**src/rtl/pdp11_trace_pkg.sv**
```systemverilog
// Shared definitions for the PDP-11 instruction trace buffer.
// The default istate codes for "instruction fetch" and "halt" live here.
// trace_entry_t is the entry layout at the default widths with the timestamp
// included, for tools and software that decode a dumped buffer.
package pdp11_trace_pkg;

    localparam int unsigned TRACE_FETCH_STATE = 32'd1;
    localparam int unsigned TRACE_HALT_STATE  = 32'd0;

    localparam int unsigned TRACE_DEF_ADDR_W = 32'd16;
    localparam int unsigned TRACE_DEF_PSW_W  = 32'd16;
    localparam int unsigned TRACE_DEF_CYC_W  = 32'd32;

    typedef struct packed {
        logic [TRACE_DEF_ADDR_W-1:0] pc;
        logic [TRACE_DEF_PSW_W-1:0]  psw;
        logic [TRACE_DEF_CYC_W-1:0]  cyc;
    } trace_entry_t;

endpackage

```
**src/rtl/trace_ram.sv**
```systemverilog
// Simple dual-port entry storage for the trace buffer: one write port and one
// synchronous read port. A same-cycle read and write of one address returns the
// old contents. This lets a pop on a full buffer see the oldest entry while a
// capture overwrites it.
module trace_ram #(
    parameter int unsigned AW = 32'd6,
    parameter int unsigned DW = 32'd64
) (
    input  logic          clk,
    input  logic          reset,
    input  logic          we,
    input  logic [AW-1:0] waddr,
    input  logic [DW-1:0] wdata,
    input  logic          re,
    input  logic [AW-1:0] raddr,
    output logic [DW-1:0] rdata
);

    logic [DW-1:0] mem_q [0:(2**AW)-1];
    logic [DW-1:0] rdata_q;

    // Write port: the storage array itself is never reset.
    always_ff @(posedge clk) begin
        if (we) begin
            mem_q[waddr] <= wdata;
        end
    end

    // Read port: registered, updated only on a read so popped data is held.
    always_ff @(posedge clk or posedge reset) begin
        if (reset) begin
            rdata_q <= {DW{1'b0}};
        end else if (re) begin
            rdata_q <= mem_q[raddr];
        end
    end

    assign rdata = rdata_q;

endmodule

```
**src/rtl/pdp11_trace_buf.sv**
```systemverilog
// PDP-11 instruction trace buffer. It captures {pc, psw, cycle} on every fetch
// into a circular buffer, overwrites the oldest entry when full, and freezes on CPU halt.
// Optional feature macro: PDP11_TRACE_TIMESTAMP_EN. It stores the cycle stamp
// in each entry. Without it, rd_cycle reads as 0.
module pdp11_trace_buf
    import pdp11_trace_pkg::*;
#(
    parameter int unsigned ADDR_W      = 32'd16,
    parameter int unsigned PSW_W       = 32'd16,
    parameter int unsigned IST_W       = 32'd4,
    parameter int unsigned DEPTH_LOG2  = 32'd6,
    parameter int unsigned CYC_W       = 32'd32,
    parameter int unsigned FETCH_STATE = TRACE_FETCH_STATE,
    parameter int unsigned HALT_STATE  = TRACE_HALT_STATE
) (
    input  logic                  clk,
    input  logic                  reset,
    input  logic                  enable,
    input  logic                  clear,
    input  logic [IST_W-1:0]      istate,
    input  logic [ADDR_W-1:0]     pc,
    input  logic [PSW_W-1:0]      psw,
    input  logic                  rd_en,
    output logic                  rd_valid,
    output logic [ADDR_W-1:0]     rd_pc,
    output logic [PSW_W-1:0]      rd_psw,
    output logic [CYC_W-1:0]      rd_cycle,
    output logic [DEPTH_LOG2:0]   count,
    output logic                  overflow,
    output logic                  halted,
    output logic [CYC_W-1:0]      halt_cycle,
    output logic [CYC_W-1:0]      cycle
);

    localparam int unsigned            DEPTH      = 2 ** DEPTH_LOG2;
    localparam logic [DEPTH_LOG2:0]    DEPTH_C    = (DEPTH_LOG2 + 1)'(DEPTH);
    localparam logic [DEPTH_LOG2:0]    CNT_ONE    = (DEPTH_LOG2 + 1)'(1);
    localparam logic [DEPTH_LOG2-1:0]  PTR_ONE    = DEPTH_LOG2'(1);
    localparam logic [CYC_W-1:0]       CYC_ONE    = CYC_W'(1);
    localparam logic [CYC_W-1:0]       CYC_MAX    = {CYC_W{1'b1}};
    localparam logic [IST_W-1:0]       FETCH_CODE = IST_W'(FETCH_STATE);
    localparam logic [IST_W-1:0]       HALT_CODE  = IST_W'(HALT_STATE);

`ifdef PDP11_TRACE_TIMESTAMP_EN
    typedef struct packed {
        logic [ADDR_W-1:0] pc;
        logic [PSW_W-1:0]  psw;
        logic [CYC_W-1:0]  cyc;
    } entry_t;
`else
    typedef struct packed {
        logic [ADDR_W-1:0] pc;
        logic [PSW_W-1:0]  psw;
    } entry_t;
`endif

    localparam int unsigned ENTRY_W = $bits(entry_t);

    logic [CYC_W-1:0]      cycle_q, cycle_d;
    logic [DEPTH_LOG2-1:0] wptr_q, wptr_d;
    logic [DEPTH_LOG2-1:0] rptr_q, rptr_d;
    logic [DEPTH_LOG2:0]   count_q, count_d;
    logic                  overflow_q, overflow_d;
    logic                  halted_q, halted_d;
    logic                  armed_q, armed_d;
    logic [CYC_W-1:0]      halt_cycle_q, halt_cycle_d;
    logic                  rd_valid_q, rd_valid_d;

    logic                  halt_event_s;
    logic                  capture_s;
    logic                  pop_s;
    logic                  full_s;
    logic                  ram_we_s;
    logic                  ram_re_s;
    entry_t                wr_entry_s;
    entry_t                rd_entry_s;
    logic [ENTRY_W-1:0]    ram_rdata_s;

    // Event decode: halt detection, capture qualification and pop acceptance.
    always_comb begin
        halt_event_s = armed_q && !halted_q && (istate == HALT_CODE);
        capture_s    = enable && !halted_q && (istate == FETCH_CODE) && !halt_event_s;
        pop_s        = rd_en && (count_q != {(DEPTH_LOG2 + 1){1'b0}});
        full_s       = (count_q == DEPTH_C);
        ram_we_s     = capture_s && !clear;
        ram_re_s     = pop_s && !clear;
    end

    // Entry assembly for the write port.
    always_comb begin
        wr_entry_s     = '0;
        wr_entry_s.pc  = pc;
        wr_entry_s.psw = psw;
`ifdef PDP11_TRACE_TIMESTAMP_EN
        wr_entry_s.cyc = cycle_q;
`endif
    end

    // Next-state logic. Clear wins over capture and pop. The cycle counter ignores clear.
    always_comb begin
        wptr_d       = wptr_q;
        rptr_d       = rptr_q;
        count_d      = count_q;
        overflow_d   = overflow_q;
        halted_d     = halted_q;
        armed_d      = armed_q;
        halt_cycle_d = halt_cycle_q;
        rd_valid_d   = 1'b0;

        if (cycle_q != CYC_MAX) begin
            cycle_d = cycle_q + CYC_ONE;
        end else begin
            cycle_d = cycle_q;
        end

        if (clear) begin
            wptr_d     = {DEPTH_LOG2{1'b0}};
            rptr_d     = {DEPTH_LOG2{1'b0}};
            count_d    = {(DEPTH_LOG2 + 1){1'b0}};
            overflow_d = 1'b0;
            halted_d   = 1'b0;
            armed_d    = 1'b0;
        end else begin
            rd_valid_d = pop_s;

            if (capture_s) begin
                wptr_d = wptr_q + PTR_ONE;
            end else begin
                wptr_d = wptr_q;
            end

            // A pop and a full-buffer overwrite both retire the oldest entry.
            if (pop_s || (capture_s && full_s)) begin
                rptr_d = rptr_q + PTR_ONE;
            end else begin
                rptr_d = rptr_q;
            end

            if (capture_s && full_s && !pop_s) begin
                overflow_d = 1'b1;
            end else begin
                overflow_d = overflow_q;
            end

            if (capture_s && !pop_s && !full_s) begin
                count_d = count_q + CNT_ONE;
            end else if (pop_s && !capture_s) begin
                count_d = count_q - CNT_ONE;
            end else begin
                count_d = count_q;
            end

            if (istate != HALT_CODE) begin
                armed_d = 1'b1;
            end else begin
                armed_d = armed_q;
            end

            if (halt_event_s) begin
                halted_d     = 1'b1;
                halt_cycle_d = cycle_q;
            end else begin
                halted_d     = halted_q;
                halt_cycle_d = halt_cycle_q;
            end
        end
    end

    // State registers with asynchronous reset.
    always_ff @(posedge clk or posedge reset) begin
        if (reset) begin
            cycle_q      <= {CYC_W{1'b0}};
            wptr_q       <= {DEPTH_LOG2{1'b0}};
            rptr_q       <= {DEPTH_LOG2{1'b0}};
            count_q      <= {(DEPTH_LOG2 + 1){1'b0}};
            overflow_q   <= 1'b0;
            halted_q     <= 1'b0;
            armed_q      <= 1'b0;
            halt_cycle_q <= {CYC_W{1'b0}};
            rd_valid_q   <= 1'b0;
        end else begin
            cycle_q      <= cycle_d;
            wptr_q       <= wptr_d;
            rptr_q       <= rptr_d;
            count_q      <= count_d;
            overflow_q   <= overflow_d;
            halted_q     <= halted_d;
            armed_q      <= armed_d;
            halt_cycle_q <= halt_cycle_d;
            rd_valid_q   <= rd_valid_d;
        end
    end

    trace_ram #(
        .AW (DEPTH_LOG2),
        .DW (ENTRY_W)
    ) u_trace_ram (
        .clk   (clk),
        .reset (reset),
        .we    (ram_we_s),
        .waddr (wptr_q),
        .wdata (wr_entry_s),
        .re    (ram_re_s),
        .raddr (rptr_q),
        .rdata (ram_rdata_s)
    );

    assign rd_entry_s = entry_t'(ram_rdata_s);
    assign rd_valid   = rd_valid_q;
    assign rd_pc      = rd_entry_s.pc;
    assign rd_psw     = rd_entry_s.psw;
`ifdef PDP11_TRACE_TIMESTAMP_EN
    assign rd_cycle   = rd_entry_s.cyc;
`else
    assign rd_cycle   = {CYC_W{1'b0}};
`endif
    assign count      = count_q;
    assign overflow   = overflow_q;
    assign halted     = halted_q;
    assign halt_cycle = halt_cycle_q;
    assign cycle      = cycle_q;

endmodule

```
**config.mk**
```make
export PLATFORM = asap7
export DESIGN_NAME = pdp11_trace_buf
export DESIGN_NICKNAME = d
export VERILOG_FILES = /design/src/rtl/pdp11_trace_pkg.sv /design/src/rtl/trace_ram.sv /design/src/rtl/pdp11_trace_buf.sv
export SDC_FILE = /design/constraint.sdc
export NUM_CORES = 2
export LEC_CHECK = 0
export ABC_AREA = 1
export BUFFER_PORTS_ARGS = -buffer_cell BUFx2_ASAP7_75t_R
export CAP_MARGIN = 20
export CELL_PAD_IN_SITES_DETAIL_PLACEMENT = 0
export CELL_PAD_IN_SITES_GLOBAL_PLACEMENT = 1
export CORE_MARGIN = 1
export CORE_UTILIZATION = 56
export CORNER = TC
export CTS_BUF_LIST = BUFx8_ASAP7_75t_R
export CTS_CLUSTER_SIZE = 12
export DETAILED_ROUTE_END_ITERATION = 6
export HOLD_SLACK_MARGIN = 6.0
export PLACE_DENSITY_LB_ADDON = 0.1
export RECOVER_POWER = 100
export SLEW_MARGIN = 0
export SYNTH_ARGS = -nofsm -noshare
export SYNTH_HDL_FRONTEND = slang
export SYNTH_SLANG_ARGS = --single-unit
export TNS_END_PERCENT = 50
```
**constraint.sdc**
```tcl
# times in ps, capacitances in fF
create_clock -name clk -period 650 [get_ports clk]
set_clock_uncertainty 5 [all_clocks]
set_input_delay 65 -clock clk [delete_from_list [all_inputs] [get_ports clk]]
set_output_delay 65 -clock clk [all_outputs]
set_load 5 [all_outputs]
```
# == After elaboration in Yosys (flattened, before gate mapping) ==
# Memories as Yosys holds them, arrays and structs flattened. A register that Yosys moved wholly into a read port is not among the register bits.
# Index checks and enable logic that the tools add are counted.
# totals
register_bits,87
ramBits,2048
mem_count,1
word_cells,65
input_bits,41
# op_classes
eq_ne,3
add_sub_neg,5
bitwise_logic,1
n_mux,16
n_reduce_logical,30
# mem_list
memory,depth,word_bits,rd,rd_clocked_by_memory_dff,wr,line_no,source
u_trace_ram.mem_q,64,32,1,1,1,trace_ram.sv:19,logic [DW-1:0] mem_q [0:(2**AW)-1];
# ops
cell,n
$add A32 B1 Y32 const B,1
$ne A32 B32 Y1 const B,1
$mux W6,4
$mux W7,3
$logic_and A1 B1 Y1,13
$add A6 B1 Y6 const B,2
$reduce_bool A2 Y1,5
$mux W1,9
$add A7 B1 Y7 const B,1
$eq A7 B7 Y1 const B,1
$reduce_bool A7 Y1,1
$sub A7 B1 Y7 const B,1
$logic_not A1 Y1,6
$eq A4 B1 Y1 const B,1
$logic_not A4 Y1,1
$reduce_bool A4 Y1,1
$reduce_bool A3 Y1,1
$reduce_and A2 Y1,1
$logic_or A1 B1 Y1,1
$not A1 Y1,1

# == Depth between registers and ports, before layout ==
# depth
depth_word,10
depth_mapped,12
depth_no_buf,11

# == Cells and area by module ==
# A second synthesis with hierarchy kept.
# unflattened
hier_cells,12279
area_unflattened_um2,1550.160
# by_module_without_submodules
mod,n_inst,cells_per_inst,area_each_um2
trace_ram,1,11752,1477.800
pdp11_trace_buf,1,527,72.361

# == Worst setup path before layout ==
# Ideal clock, no wire load.
# synth_timing
kind,register to register
startpoint,reg count_q[6] (netlist: count[6])
endpoint,reg count_q[6] (netlist: count[6])
arrival_ps,333.3
setup_ps,22.7
stages_incl_launch_ff,11
synth_period_minus_slack_ps,361.0
required_ps,622.3
slack_ps,289.0
path_cell_list,DFFASRHQNx1 INVx2 NOR2x1 AOI21x1 NOR2x2 XOR2x2 INVx2 AND2x4 AOI21x1 AND2x2 OAI21x1
# synth_between
elab_chain_len,7
word_cells_on_any_way,14
classes_between,add/sub: 2; eq/ne: 1; mux: 3; reduce/logical: 8
# synth_lines
element,line_no,source
"start, declared",pdp11_trace_buf.sv:62,"logic [DEPTH_LOG2:0] count_q, count_d;"
"start signal, assigned",pdp11_trace_buf.sv:175,count_q <= {(DEPTH_LOG2 + 1){1'b0}};
"start signal, assigned",pdp11_trace_buf.sv:185,count_q <= count_d;
branches (longest 7 deep; another with $sub A7 B1 Y7),n/a,
# Several ways; the timed one is not identified. The select of a mux whose other input is x is not followed.
# A chain may end at the register's enable or synchronous reset.

# == Final worst setup path ==
# layout_timing
startpoint,reg halted_q (netlist: halted)
endpoint,mem u_trace_ram.mem_q[33][14] in the netlist's numbering
# layout_between
elab_chain_len,8
word_cells_on_any_way,10
classes_between,mux: 2; reduce/logical: 8
# layout_lines
element,line_no,source
"start, declared",pdp11_trace_buf.sv:64,"logic halted_q, halted_d;"
"start signal, assigned",pdp11_trace_buf.sv:187,halted_q <= halted_d;
$logic_not A1 Y1 (*),"pdp11_trace_buf.sv:81, pdp11_trace_buf.sv:82",
$logic_and A1 B1 Y1 (2 in a row),pdp11_trace_buf.sv:81,halt_event_s = armed_q && !halted_q && (istate == HALT_CODE);
$logic_not A1 Y1,pdp11_trace_buf.sv:82,capture_s = enable && !halted_q && (istate == FETCH_CODE) && !halt_event_s;
$logic_and A1 B1 Y1 (*),pdp11_trace_buf.sv:82,
$logic_and A1 B1 Y1 (*),pdp11_trace_buf.sv:85,ram_we_s = capture_s && !clear;
$mux W1 (*),trace_ram.sv:24,if (we) begin
$mux W1 (not written as such) (*),trace_ram.sv:25,mem_q[waddr] <= wdata;
"end, declared",trace_ram.sv:19,
# Every way passes the cells marked *; elsewhere a longest branch is shown, timed or not.

==> summary.md <==
| Metric | Value |
|---|---|
| Unrepaired setup endpoints after global routing | `false` |
| Reg-to-reg setup timing slack | `about 62 ps` |
| Commonest non-fill, non-tap cells in the layout | `AO21x1 (2884), DFFHQNx1 (2048), NOR2x1 (1325)` |
| HPWL Detailed | `around 23 mm` |
| Post-CTS resize count | `0` |
| Commonest non-fill, non-tap cell in the layout | `AO21x1` |
| # diodes | `0` |
| Drt first pass iters | `4` |
| I/O pins | `~180` |
| Vias in the first global route | `87620` |
| Synthesized area | `around 0.0014 mm^2` |
| Synthesized flop and latch total | `approximately 2200` |
| Drt drc | `0` |
| Worst r2r path cells | `10` |
| Setup Total Neg Slack | `0 ps` |
| CTS buffer count | `280` |
| DIE WIDTH | `52.40 um` |
| Largest net degree at the start of global routing | `between 150 and 200` |
| Critical-path top delay cell | `NAND2x1` |
| Critical Path Max Stage Delay | `slightly below 100 ps` |
| Drt total wl | `38.73 mm` |
| Final Hold Viols | `0` |
| Hold Crit Start | `pc[8]` |
| Max FO, Critical Path | `26` |
| CP Launch Type | `register` |
| Post-synth top area share | `41.98%` |
| Status | `finished with violations` |
| Clock root buffer | `BUFx8` |
| Hold Path Sink | `u_trace_ram.mem_q[22][24]` |
| Fraction of layout cells with a size suffix above 1 | `17.76%` |
| Slew Viols, Final | `820` |
| Hold_ws | `24.58 ps` |
| Top post-synthesis cells by area | `DFFHQNx1 (42%), AO21x1 (18%), NOR2x1 (8.0%)` |
| CTS Buffer Depth | `4` |
| Post-Syn Area per Cell | `roughly 0.13 um^2` |
| Max VDD drop | `around 0.0035 V` |
| Minimum clock period | `between 500 and 600 ps` |
| Final instance area | `0.001476 mm^2` |
| Initial core utilization | `between 50% and 60%` |
| Buffers on Ports | `~150` |
| Overall routing resource usage | `~16%` |
| WL per Instance | `about 3.3 um` |
| Area after DPL | `~0.0014 mm^2` |
| Yosys cell types | `40` |
| LEAKAGE | `between 1000 and 1500 nW` |
| GRT Residual Overflow | `0` |
| Post-DR vias/cell | `8.792` |
| Pwr dens | `around 6100 mW/mm^2` |
| R2R Path End | `u_trace_ram.mem_q[33][14]` |
| Least-Margin Pin Slew | `roughly 550 ps` |
| Die area | `between 0.002 and 0.003 mm^2` |
| Row count | `186` |
| Antenna violation net count after detailed routing | `0` |
| Post-synthesis sequential area ratio | `a little under half` |
| Max_slew headroom | `-71.81%` |
| Filler cell count | `between 10000 and 15000` |
| Worst hold path class | `in2reg` |
| Clock transition at the registers of the reported paths | `15 ps` |
| H-tree Lvls | `5` |
| Reg2reg start | `halted` |
| # setup viols final | `0` |
| # clock sinks | `roughly 2200` |
| Max-cap violations | `1` |
| Worst Hold Depth | `3` |
| Gpl congestion | `0.5890` |
| Initial DRC Count | `2287` |
| Critical Path End Type | `register` |
| Core Area | `between 0.002 and 0.003 mm^2` |
| Area Growth Syn to Fin | `3.760%` |
| Tcrit/Tclk final | `about nine tenths` |
| Failing checks | `capacitance limit, slew limit` |
| Max Fclk | `approximately 1700 MHz` |
| CP Class | `reg2reg` |
| Via count | `roughly 100k` |
| YS warnings | `1` |
| Worst path cell trace | `NAND3x2 > INVx1 > NAND2x1 > NOR2x1 > AND3x1 > NAND2x1 > NOR2x2 > BUFx2 > NOR2x1 > AO21x1` |
| CTS tree | `done` |
| Die H | `52.40 um` |
| Nets | `between 10000 and 15000` |
| Syn Inst Count | `11020` |
| First-pass GRT wire length | `~55 mm` |
| Clock Latency Late Sink | `135 ps` |
| Post-synth top area cell | `DFFHQNx1` |
| Critical path arrival | `700 ps` |
| CP required | `between 700 and 800 ps` |
cell families (layout without fill, tap and decap cells):
family | count (synthesis) | count (layout) | synth area share, %
AOI/OAI and AO/OA | 4380 | 4380 | 29.77
xor gates and xnor gates | 27 | 27 | 0.3044
adders and majority gates | 1 | 1 | 0.009225
buffers and inverters | 1671 | 1594 | 7.436
DFF | 2167 | 2167 | 45.15
other | 2 | 151 | 0.006150
and+or+nand+nor | 2771 | 2771 | 17.32
power breakdown:
| group | leakage (nW) | total (W) | switching (W) | internal, W |
|---|---|---|---|---|
| logic | 908 | 0.00177 | 0.00107 | 0.000697 |
| registers | 457 | 0.00404 | 0.0000408 | 0.00400 |
| clock network | 85.5 | 0.00325 | 0.00144 | 0.00181 |
how the worst max path moves through the flow:
| stage | slack, ps | startpoint | endpoint |
|---|---|---|---|
| 2_1_floorplan | 261 | reset | armed_q |
| 5_1_grt | 48 | halted | u_trace_ram.mem_q[4][19] |
| 3_3_place_gp | 134 | rptr_q[0] | u_trace_ram.rdata[18] |
| 6_report | 62 | halted | u_trace_ram.mem_q[33][14] |
| 3_5_place_dp | 126 | rptr_q[0] | u_trace_ram.rdata[18] |
| 4_1_cts | 124 | rptr_q[0] | u_trace_ram.rdata[18] |
per-layer routing:
layer	track usage [%]	wire length (um)	vias up
M7	0	0	-
M6	0	7	0
M5	2.036	614	6
M4	5.642	5669	647
M3	31.43	17580	7792
M2	41.19	14860	57420
M1	-	-	36570
registers in the layout, indices dropped and copies added (netlist names):
register and cells:
u_trace_ram.mem_q 2048, cycle 32, halt_cycle 32, u_trace_ram.rdata 32, count 7, rptr_q 6, wptr_q 6, armed_q 1
halted 1, overflow 1, rd_valid 1
critical path: cells and delay by family, from the launching register on:
family / cells / cell delay (ps)
and+or+nand+nor: 7 / 349
buffers and inverters: 2 / 97
DFF: 1 / 76
AOI/OAI and AO/OA: 1 / 20
metrics by stage:
step	power [W]	util (%)	cells	setup WS, ps
finish	0.009060	58.40	11650	61.53
global route	0.009250	58.40	11650	47.79
CTS	0.009030	58.58	11650	124.0
detailed placement	0.005885	55.68	11090	126.3
global placement	0.005885	55.68	11090	133.7
floorplan	0.005588	-	11170	260.9
synthesized netlist by cell type, drive strengths merged:
cell type and n:
DFFHQN 2048, TIEHI 1, DFFASRHQN 119, BUF 1056
AO32 3, NOR3 4, TIELO 1, OAI22 4
OR2 2, AND3 443, OA211 115, INV 615
AND4 6, OAI21 126, AND2 36, OR3 128
AO21 2884, AOI22 138, NOR2 1341, NAND3 9
MAJ 1, OR4 5, AOI21 238, XOR2 25
OA22 118, OA21 752, NAND2 797, AO221 2
XNOR2 2
repair_timing:
item | 4_1_cts | 5_1_grt
hold endpoints to repair | 811 | 0
hold buffers | 105 | 0
setup buffers | 0 | 0
cell type report:
cell class	instances	area (um^2)	area share (%)
Multi-Input combinational cell	7179	673.0	45.59
Sequential cell	2167	642.3	43.52
Clock buffer	343	60.01	4.066
Timing Repair Buffer	521	45.11	3.056
Inverter	615	27.26	1.847
Tap cell	560	16.33	1.106
Tie cell	151	6.605	0.4475
Clock inverter	115	5.395	0.3655
Power figures use the tool's default switching activity.
